--- config.mk ---
export PLATFORM = ihp-sg13g2
export DESIGN_NAME = fb_write_arbiter_flat
export DESIGN_NICKNAME = d
export VERILOG_FILES = /design/src/rtl/vgacpu_pkg.sv /design/src/rtl/fb_write_arbiter_if.sv /design/src/rtl/fb_rr_arbiter2.sv /design/src/rtl/fb_write_arbiter.sv /design/src/flat_wrapper.sv
export SDC_FILE = /design/constraint.sdc
export NUM_CORES = 1
export LEC_CHECK = 0
export BUFFER_PORTS_ARGS = -buffer_cell sg13g2_buf_2
export CORE_AREA = 18 18 113 125
export DETAILED_ROUTE_END_ITERATION = 8
export DIE_AREA = 0 0 131 143
export HOLD_SLACK_MARGIN = 0.02
export MAX_ROUTING_LAYER = Metal4
export PLACE_DENSITY = 0.83
export SKIP_LAST_GASP = 1
export SYNTH_ARGS = -nofsm -noshare
export SYNTH_HDL_FRONTEND = slang
export SYNTH_SLANG_ARGS = --single-unit
--- constraint.sdc ---
create_clock -name clk -period 1.8 [get_ports clk]
set_input_delay 0.36 -clock clk [delete_from_list [all_inputs] [get_ports clk]]
set_output_delay 0.36 -clock clk [all_outputs]
set_load 0.01 [all_outputs]
--- src/rtl/vgacpu_pkg.sv ---
// Shared framebuffer geometry and pixel/address types.
// Also holds the write-arbiter FSM state encoding.
package vgacpu_pkg;

  localparam int FB_WIDTH  = 214;
  localparam int FB_HEIGHT = 160;
  localparam int FB_PIXELS = FB_WIDTH * FB_HEIGHT;

  typedef logic [15:0] fb_addr_t;
  typedef logic [2:0]  pixel_t;

  typedef enum logic {
    IDLE,
    CLEAR
  } arb_state_e;

endpackage

--- src/rtl/fb_write_arbiter_if.sv ---
// Valid/ready pixel write channel into the framebuffer arbiter.
// master = requester (CPU or rasterizer), slave = arbiter.
interface fb_write_arbiter_if #(
  parameter int A_WIDTH = 16,
  parameter int D_WIDTH = 3
);

  logic               valid;
  logic               ready;
  logic [A_WIDTH-1:0] addr;
  logic [D_WIDTH-1:0] pixel;

  modport master (
    output valid,
    output addr,
    output pixel,
    input  ready
  );

  modport slave (
    input  valid,
    input  addr,
    input  pixel,
    output ready
  );

endinterface

--- src/rtl/fb_rr_arbiter2.sv ---
// Two-requester round-robin grant with last-winner pointer.
// Bit 0 = CPU, bit 1 = rasterizer; pointer resets to "rast last".
module fb_rr_arbiter2 (
  input  logic       clk,
  input  logic       rst,
  input  logic       i_en,
  input  logic [1:0] i_req,
  output logic [1:0] o_gnt
);

  logic r_last_rast;

  always_comb begin
    o_gnt = 2'b00;
    if (i_en) begin
      if (i_req == 2'b11)
        o_gnt = r_last_rast ? 2'b01 : 2'b10;
      else
        o_gnt = i_req;
    end
  end

  always_ff @(posedge clk) begin
    if (rst)
      r_last_rast <= 1'b1;
    else if (|o_gnt)
      r_last_rast <= o_gnt[1];
  end

endmodule

--- src/rtl/fb_write_arbiter.sv ---
// Framebuffer write-port owner: CPU/rasterizer arbitration + clear sweep.
// Define VGACPU_FB_ARB_STATS_EN to add drop/clear statistics outputs.
module fb_write_arbiter #(
  parameter int FB_WIDTH  = vgacpu_pkg::FB_WIDTH,
  parameter int FB_HEIGHT = vgacpu_pkg::FB_HEIGHT,
  parameter int A_WIDTH   = 16,
  parameter int D_WIDTH   = 3
) (
  input  logic               clk,
  input  logic               rst,
  input  logic               i_clear_req,
  input  logic [D_WIDTH-1:0] i_clear_colour,
  output logic               o_clear_busy,
  fb_write_arbiter_if.slave  cpu_wr,
  fb_write_arbiter_if.slave  rast_wr,
`ifdef VGACPU_FB_ARB_STATS_EN
  output logic [15:0]        o_drop_count,
  output logic [7:0]         o_clear_count,
`endif
  output logic               o_fb_write_en,
  output logic [A_WIDTH-1:0] o_fb_write_addr,
  output logic [D_WIDTH-1:0] o_fb_write_pixel
);

  import vgacpu_pkg::*;

  localparam int PIXELS = FB_WIDTH * FB_HEIGHT;
  localparam logic [A_WIDTH-1:0] LAST = A_WIDTH'(PIXELS - 1);

  arb_state_e         r_state, w_state_nxt;
  logic [A_WIDTH-1:0] r_cnt, w_cnt_nxt;
  logic [D_WIDTH-1:0] r_colour, w_colour_nxt;
  logic               r_fb_en, w_fb_en_nxt;
  logic [A_WIDTH-1:0] r_fb_addr, w_fb_addr_nxt;
  logic [D_WIDTH-1:0] r_fb_pixel, w_fb_pixel_nxt;

  logic [1:0]         w_req, w_gnt;
  logic               w_arb_en;
  logic [A_WIDTH-1:0] w_sel_addr;
  logic [D_WIDTH-1:0] w_sel_pixel;
  logic               w_oor;
  logic               w_sweep_done;

  assign w_req    = {rast_wr.valid, cpu_wr.valid};
  assign w_arb_en = (r_state == IDLE) && !i_clear_req;

  fb_rr_arbiter2 u_arb (
    .clk   (clk),
    .rst   (rst),
    .i_en  (w_arb_en),
    .i_req (w_req),
    .o_gnt (w_gnt)
  );

  assign cpu_wr.ready  = w_gnt[0];
  assign rast_wr.ready = w_gnt[1];

  assign w_sel_addr   = w_gnt[1] ? rast_wr.addr  : cpu_wr.addr;
  assign w_sel_pixel  = w_gnt[1] ? rast_wr.pixel : cpu_wr.pixel;
  assign w_oor        = (|w_gnt) && (w_sel_addr > LAST);
  assign w_sweep_done = (r_state == CLEAR) && (r_cnt == LAST);

  always_comb begin
    w_state_nxt    = r_state;
    w_cnt_nxt      = r_cnt;
    w_colour_nxt   = r_colour;
    w_fb_en_nxt    = 1'b0;
    w_fb_addr_nxt  = r_fb_addr;
    w_fb_pixel_nxt = r_fb_pixel;
    unique case (r_state)
      IDLE: begin
        if (i_clear_req) begin
          w_state_nxt    = CLEAR;
          w_cnt_nxt      = '0;
          w_colour_nxt   = i_clear_colour;
          w_fb_en_nxt    = 1'b1;
          w_fb_addr_nxt  = '0;
          w_fb_pixel_nxt = i_clear_colour;
        end else if ((|w_gnt) && !w_oor) begin
          w_fb_en_nxt    = 1'b1;
          w_fb_addr_nxt  = w_sel_addr;
          w_fb_pixel_nxt = w_sel_pixel;
        end
      end
      CLEAR: begin
        if (w_sweep_done) begin
          w_state_nxt = IDLE;
        end else begin
          w_cnt_nxt      = r_cnt + 1'b1;
          w_fb_en_nxt    = 1'b1;
          w_fb_addr_nxt  = r_cnt + 1'b1;
          w_fb_pixel_nxt = r_colour;
        end
      end
      default: w_state_nxt = IDLE;
    endcase
  end

  always_ff @(posedge clk) begin
    if (rst) begin
      r_state    <= IDLE;
      r_cnt      <= '0;
      r_colour   <= '0;
      r_fb_en    <= 1'b0;
      r_fb_addr  <= '0;
      r_fb_pixel <= '0;
    end else begin
      r_state    <= w_state_nxt;
      r_cnt      <= w_cnt_nxt;
      r_colour   <= w_colour_nxt;
      r_fb_en    <= w_fb_en_nxt;
      r_fb_addr  <= w_fb_addr_nxt;
      r_fb_pixel <= w_fb_pixel_nxt;
    end
  end

  assign o_clear_busy     = (r_state == CLEAR);
  assign o_fb_write_en    = r_fb_en;
  assign o_fb_write_addr  = r_fb_addr;
  assign o_fb_write_pixel = r_fb_pixel;

`ifdef VGACPU_FB_ARB_STATS_EN
  logic [15:0] r_drop_count;
  logic [7:0]  r_clear_count;

  always_ff @(posedge clk) begin
    if (rst) begin
      r_drop_count  <= '0;
      r_clear_count <= '0;
    end else begin
      if (w_oor && (r_drop_count != 16'hFFFF))
        r_drop_count <= r_drop_count + 16'd1;
      if (w_sweep_done)
        r_clear_count <= r_clear_count + 8'd1;
    end
  end

  assign o_drop_count  = r_drop_count;
  assign o_clear_count = r_clear_count;
`endif

endmodule

--- src/flat_wrapper.sv ---
// flat-port wrapper written by rule: the top's interface ports become plain ports
module fb_write_arbiter_flat import vgacpu_pkg::*;
#(
  parameter int FB_WIDTH  = vgacpu_pkg::FB_WIDTH,
  parameter int FB_HEIGHT = vgacpu_pkg::FB_HEIGHT,
  parameter int A_WIDTH   = 16,
  parameter int D_WIDTH   = 3
)
  (clk, rst, i_clear_req, i_clear_colour, o_clear_busy, o_fb_write_en, o_fb_write_addr, o_fb_write_pixel, cpu_wr_valid, cpu_wr_addr, cpu_wr_pixel, cpu_wr_ready, rast_wr_valid, rast_wr_addr, rast_wr_pixel, rast_wr_ready);
  fb_write_arbiter_if #(.A_WIDTH(A_WIDTH), .D_WIDTH(D_WIDTH)) cpu_wr_i ();
  fb_write_arbiter_if #(.A_WIDTH(A_WIDTH), .D_WIDTH(D_WIDTH)) rast_wr_i ();
  input  logic clk;
  input  logic rst;
  input  logic i_clear_req;
  input  logic [D_WIDTH-1:0] i_clear_colour;
  output logic o_clear_busy;
  output logic o_fb_write_en;
  output logic [A_WIDTH-1:0] o_fb_write_addr;
  output logic [D_WIDTH-1:0] o_fb_write_pixel;
  input wire logic [$bits(cpu_wr_i.valid)-1:0] cpu_wr_valid;
  input wire logic [$bits(cpu_wr_i.addr)-1:0] cpu_wr_addr;
  input wire logic [$bits(cpu_wr_i.pixel)-1:0] cpu_wr_pixel;
  output wire logic [$bits(cpu_wr_i.ready)-1:0] cpu_wr_ready;
  input wire logic [$bits(rast_wr_i.valid)-1:0] rast_wr_valid;
  input wire logic [$bits(rast_wr_i.addr)-1:0] rast_wr_addr;
  input wire logic [$bits(rast_wr_i.pixel)-1:0] rast_wr_pixel;
  output wire logic [$bits(rast_wr_i.ready)-1:0] rast_wr_ready;
  assign cpu_wr_i.valid = cpu_wr_valid;
  assign cpu_wr_i.addr = cpu_wr_addr;
  assign cpu_wr_i.pixel = cpu_wr_pixel;
  assign cpu_wr_ready = cpu_wr_i.ready;
  assign rast_wr_i.valid = rast_wr_valid;
  assign rast_wr_i.addr = rast_wr_addr;
  assign rast_wr_i.pixel = rast_wr_pixel;
  assign rast_wr_ready = rast_wr_i.ready;
  fb_write_arbiter #(.FB_WIDTH(FB_WIDTH), .FB_HEIGHT(FB_HEIGHT), .A_WIDTH(A_WIDTH), .D_WIDTH(D_WIDTH)) u_core (.clk(clk), .rst(rst), .i_clear_req(i_clear_req), .i_clear_colour(i_clear_colour), .o_clear_busy(o_clear_busy), .cpu_wr(cpu_wr_i), .rast_wr(rast_wr_i), .o_fb_write_en(o_fb_write_en), .o_fb_write_addr(o_fb_write_addr), .o_fb_write_pixel(o_fb_write_pixel));
endmodule
==> impl_results.md, run 1 <==
- Endpoint type of the worst setup path: output port
- Largest fanout of any net on the critical path: 8
- Most common cell after layout, fill and taps aside: buf_2
- Top-level I/O count: 69
- Cell Chain, Critical Path: buf_1 -> buf_1 -> buf_1 -> buf_1 -> buf_2
- Predominant post-synthesis flop cell: dfrbpq_1
- Cell repeated most along the worst path: buf_1
- Synth Register Bits: 41
- Total routed wirelength: 11,000 um
- Biggest cell delay along the critical path: 0.22 ns
- Worst path buffer plus inverter count: 5
- Mean instance size in the synthesized netlist: 15.3 um^2
- Gate Count Post-Synth: 327
- First-pass GRT wire length: 17,100 um
- CTS Root Buffer Type: buf_4
- Tmin final: 1.63 ns
- Yosys top cell by area: dfrbpq_1
- Total global-route track usage: 0.114
- Clock slew at the register clock pins of the worst setup and hold paths: 0.05 ns
- Row count: 28
- Timing-limited maximum frequency: 0.613 GHz
- Footprint of the flip-flops and latches: 2010 um^2
- Tapcells: 0
- Slowest library cell on the worst path: dfrbpq_1
- Placeable core area: 10,000 um^2
- Cell area reported after detailed placement: 5890 um^2
- Synthesized area: 4990 um^2
- Yosys warning total: 1
- Final routed wire length divided by cell count: 23.8 um
- # resized after CTS: 0
- Placement-stage worst setup slack: 0.188 ns
- Total count of hold-check failures in the final report: 0
- Area growth from synthesis to final layout: 21.8%
- Number of global-route vias before repair: 2,647
- Die Height: 143 um
- Number of maximum-capacitance constraint violations: 0
- Buffers added on ports: 68
- Vias after detailed routing: 2,746
- Register area share after synthesis: 0.402
- Hold buffer count at CTS: 0
- Total power per unit cell area: 327 nW/um^2
- Remaining global-route overflow: 0
- Top cells by area in the synthesized netlist: dfrbpq_1 40%, mux2_1 8.0%, a21oi_1 6.7%
- Clock latency reported for the late side of the worst-skew pair: 0.23 ns
- Final Instance Area: 6080 um^2
- Worst setup SP type: register
- Total setup violations reported at the end of the flow: 0
- Hold/Removal Path Class: in -> reg
- Required time of the critical path: 1.44 ns
- Final routed DRC violation total: 0
- Setup repair after global routing missed its margin: false
- Max Buffers Root-to-Sink: 2
- Post-layout worst setup margin: 0.170 ns
- Worst IR Drop VDD: 0.00238 V
- CTS H-Tree Depth: 3
- DPL Wire Length: 9040 um
- Number of antenna violations at the first check in global routing: 0
- Initial DRC Count: 275
- Part of the cycle the worst path needs: 0.906
- Tightest slew margin relative to the limit: 0.872
- Width of the die: 131 um
- Most used cells in the layout excluding fill and tap cells: 72 x buf_2, 41 x dfrbpq_1, 41 x tiehi
- Area of combinational cells with multiple inputs: 2640 um^2
- Synth top area share: 0.402
- Fraction of layout instances using a drive strength above 1: 0.206
- Count of antenna-violating nets left after detailed routing: 0
- Setup TNS Final: 0 ns
- Clock Skew: 0.00752 ns
- Arrival @ worst endpoint: 1.27 ns
- Cts bufs inserted: 9
- Number of distinct library cells after synthesis: 34
- Inserted Diodes: 0
- Clk sink count: 41
- Detailed-router iteration count before antenna repair: 4
- Leak pwr: 270 nW
- Die footprint: 18,700 um^2
- Clock tree from TritonCTS: done
- Effective utilization at floorplan: 0.499
- Final RePlAce weighted congestion: 0.632
- Final-report max-slew violation count: 0
- Max-fanout violation count: 0
- Layout net count: 502
- Maximum number of pins on one net before global-route repair: 9
- Start-to-end type of the worst setup path: reg -> out
- Status: finished, final reports clean
- Kind of cell with the highest combined delay on the critical path: buffers and inverters
- Vias per inst: 5.96
- Worst Max-Slew Pin Slew: 0.320 ns
- Number of fill cells: 565
Yosys cell counts (8+ instances only):
cell type	count
a21oi_1	37
a22oi_1	12
buf_1	16
dfrbpq_1	41
inv_1	12
mux2_1	22
nand2_1	18
nor2_1	29
nor2b_1	15
nor3_1	12
nor4_1	11
o21ai_1	24
xnor2_1	8
cells by family (layout without fill, tap and decap cells):
| family | after synthesis | after routing | synth area share |
|---|---|---|---|
| AO/OA/AOI/OAI | 81 | 81 | 0.158 |
| XOR/XNOR | 14 | 14 | 0.0407 |
| buffers and inverters | 38 | 132 | 0.0683 |
| flip-flops | 41 | 41 | 0.402 |
| multiplexers | 22 | 22 | 0.0799 |
| other | 1 | 41 | 0.00145 |
| AND/OR/NAND/NOR | 130 | 130 | 0.250 |
cell type report:
cell class	instances	share of cell area
clock buffers	9	0.0215
tie cells	41	0.0489
inverters	12	0.0107
flip-flops and latches	41	0.330
repair buffers	104	0.149
multi-input cells	247	0.433
clock inverters	7	0.00626
power breakdown:
part / switching [mW] / internal [mW]
sequential: 0.0153 / 1.28
combinational: 0.147 / 0.134
clock: 0.219 / 0.195
path summary, 6_finish.rpt:
| path | startpoint | to | slack [ns] | cells after the start |
|---|---|---|---|---|
| worst min register to register | u_core.r_colour[0]$_SDFFE_PP0P_ | u_core.r_colour[0]$_SDFFE_PP0P_ | 0.31 | 2 |
| worst min-delay path | rst | u_core.o_fb_write_addr[7]$_SDFFE_PP0P_ | 0.31 | 2 |
| worst max-delay path | u_core.o_clear_busy$_SDFF_PP0_ | o_clear_busy | 0.17 | 5 |
| worst max register to register | u_core.r_cnt[4]$_SDFFE_PP0P_ | u_core.r_cnt[8]$_SDFFE_PP0P_ | 0.25 | 8 |
stage by stage:
step	total power, mW	hold WS [ns]	util	std cells
6_report	1.99	0.306	0.608	461
5_1_grt	2.07	0.288	0.608	461
4_1_cts	2.00	0.291	0.605	458
3_5_place_dp	1.59	0.299	0.588	442
3_3_place_gp	1.58	0.295	0.588	442
2_1_floorplan	1.48	0.285	-	367
routing by layer:
metal / up-vias / routed length [um] / track usage
Metal5: - / 0 / -
Metal4: 0 / 628 / 0.00237
Metal3: 107 / 4090 / 0.102
Metal2: 1226 / 6250 / 0.241
Metal1: 1413 / - / -
timing repair:
| action | in CTS | in global routing |
|---|---|---|
| setup buffers | 0 | 3 |
| endpoints found under the setup margin | 0 | 6 |
| endpoints found under the hold margin | 0 | 0 |
state kept, by name, indices dropped and copies added, names as in the netlist:
register                  flops
u_core.o_fb_write_addr       16
u_core.o_fb_write_pixel       3
u_core.r_cnt                 16
u_core.o_clear_busy           1
u_core.o_fb_write_en          1
u_core.r_colour               3
u_core.u_arb.r_last_rast      1
Note: power is estimated with default switching activity, not from simulation.
==> run 2: changes to the inputs <==
CTS_BUF_LIST = sg13g2_buf_8   (was default)
MAX_ROUTING_LAYER = default   (was Metal4)
==> run 2 against run 1 <==
  * Wire length increased by 0.36%
  * First-iteration DRC count decreased by 21%
  * Hold slack got worse by 0.0028 ns
  * Power increased by 11%
  * Largest power group unchanged
==> impl_results.md, run 2 (synthesized netlist as in run 1, its figures left out) <==
- Clock latency reported for the late side of the worst-skew pair: 0.17 ns
- Clk sink count: 41
- First-pass GRT wire length: 17,000 um
- Cell Count Post-Placement: 442
- Top-level I/O count: 69
- Vias per inst: 6.00
- Hold buffer count at CTS: 0
- DPL Wire Length: 9040 um
- Width of the die: 131 um
- Number of fill cells: 556
- Effective utilization at floorplan: 0.499
- Placeable core area: 10,000 um^2
- Part of the cycle the worst path needs: 0.874
- Number of global-route vias before repair: 2,647
- Most common cell after layout, fill and taps aside: buf_2
- Cts bufs inserted: 9
- Number of maximum-capacitance constraint violations: 0
- Maximum number of pins on one net before global-route repair: 9
- Remaining global-route overflow: 0
- Number of antenna violations at the first check in global routing: 0
- Combinational share of power: 0.127
- Sequential fraction of design power: 0.587
- Area growth from synthesis to final layout: 23.5%
- Worst IR Drop VDD: 0.00253 V
- Leak pwr: 267 nW
- Detailed-router iteration count before antenna repair: 4
- Tapcells: 0
- Total routed wirelength: 11,000 um
- Buffers added on ports: 68
- Final-report max-slew violation count: 0
- Total global-route track usage: 0.0820
- Status: finished, final reports clean
- Total internal power: 1.79 mW
- Required time of the critical path: 1.44 ns
- Hold path depth: 2
- Clock Skew: 0.00397 ns
- Final routed wire length divided by cell count: 23.9 um
- Terminating pin of the worst hold path: u_core.r_colour[0]$_SDFFE_PP0P_
- Worst setup SP type: register
- Hold/Removal Path Class: reg -> reg
- Critical register-to-register path startpoint: u_core.r_cnt[4]$_SDFFE_PP0P_
- Clock slew at the register clock pins of the worst setup and hold paths: 0.03 ns
- Critical R2R Capture: u_core.r_cnt[3]$_SDFFE_PP0P_
- Metal4 layer wire length in the routed design: 642 um
- WL Metal2: 6220 um
- Final routed DRC violation total: 0
- Die Height: 143 um
- Worst Max-Slew Pin Slew: 0.324 ns
- Total setup violations reported at the end of the flow: 0
- Clock tree from TritonCTS: done
- Total power per unit cell area: 358 nW/um^2
- Clock share of power: 0.286
- Vias after detailed routing: 2,764
- Sw Share: 0.187
- Endpoint type of the worst setup path: output port
- Tmin final: 1.57 ns
- Timing-limited maximum frequency: 0.636 GHz
- Count of antenna-violating nets left after detailed routing: 0
- CTS Root Buffer Type: buf_8
- Fraction of layout instances using a drive strength above 1: 0.208
- Initial DRC Count: 218
- Total count of hold-check failures in the final report: 0
- Logic depth of the worst register-to-register path: 8
- Max-fanout violation count: 0
- Max Buffers Root-to-Sink: 2
- Switching Power: 0.414 mW
- Setup TNS Final: 0 ns
- Setup repair after global routing missed its margin: false
- Row count: 28
- Die footprint: 18,700 um^2
- Arrival @ worst endpoint: 1.21 ns
- Inserted Diodes: 0
- Final RePlAce weighted congestion: 0.512
- Largest fanout of any net on the critical path: 8
- Final cell count without fillers: 461
- Startpoint of the most critical hold path: u_core.r_colour[0]$_SDFFE_PP0P_
- Most used cells in the layout excluding fill and tap cells: 73 x buf_2, 41 x dfrbpq_1, 41 x tiehi
- Reg-to-reg setup timing slack: 0.26 ns
- Tightest slew margin relative to the limit: 0.871
- CTS H-Tree Depth: 3
- Start-to-end type of the worst setup path: reg -> out
- Layout net count: 502
- Metal3 WL: 4150 um
[run 2: power by group through the flow]
stage	combinational, mW	sequential (mW)	clock (mW)
after floorplan	0.172	1.31	0
after global placement	0.272	1.31	0
after detailed placement	0.279	1.31	0
after CTS	0.280	1.30	0.644
after global routing	0.309	1.30	0.682
final	0.280	1.30	0.631
[run 2: how the worst max path moves through the flow]
stage | from | endpoint | slack [ns] | cells past startpoint
2_1_floorplan | i_clear_req | u_core.o_fb_write_addr[3]$_SDFFE_PP0P_ | 0.28 | 10
3_5_place_dp | u_core.r_cnt[3]$_SDFFE_PP0P_ | u_core.r_cnt[3]$_SDFFE_PP0P_ | 0.19 | 7
4_1_cts | u_core.r_cnt[3]$_SDFFE_PP0P_ | u_core.r_cnt[3]$_SDFFE_PP0P_ | 0.17 | 7
3_3_place_gp | cpu_wr_valid | u_core.o_fb_write_addr[7]$_SDFFE_PP0P_ | 0.20 | 8
6_report | u_core.o_clear_busy$_SDFF_PP0_ | o_clear_busy | 0.23 | 5
5_1_grt | u_core.r_cnt[4]$_SDFFE_PP0P_ | u_core.r_cnt[3]$_SDFFE_PP0P_ | 0.08 | 8
[run 2: what timing repair did]
action	in CTS	in global routing
setup endpoints to repair	0	6
resized for setup	0	0
setup buffers	0	3
[run 2: metal layers]
metal,vias to the layer above,GRT usage,part of all wire
Metal1,1414,-,-
Metal3,96,0.105,0.38
Metal4,0,0.000789,0.058
Metal5,-,0,0
Metal2,1254,0.244,0.56
[run 2: layout make-up]
type	count	area (um^2)	area share
Tie cell	41	298	0.0482
Sequential cell	41	2010	0.326
Multi-Input combinational cell	247	2640	0.427
Inverter	12	65.3	0.0106
Clock buffer	9	212	0.0344
Clock inverter	7	38.1	0.00618
Timing Repair Buffer	104	909	0.147
[run 2: critical path, stage by stage (launching register included)]
cell      delay (ns)
dfrbpq_1        0.21
buf_1           0.14
buf_1           0.18
buf_1           0.19
buf_1           0.18
buf_2           0.12
[run 2: per-stage QoR]
stage / cell area, um^2 / setup slack [ns] / hold slack [ns] / power (mW) / utilization
after floorplan: 5280 / 0.277 / 0.285 / 1.48 / -
after global placement: 5890 / 0.197 / 0.295 / 1.58 / 0.588
after detailed placement: 5890 / 0.188 / 0.299 / 1.59 / 0.588
after CTS: 6140 / 0.174 / 0.307 / 2.22 / 0.613
after global routing: 6170 / 0.0846 / 0.321 / 2.29 / 0.616
final: 6170 / 0.227 / 0.303 / 2.21 / 0.616
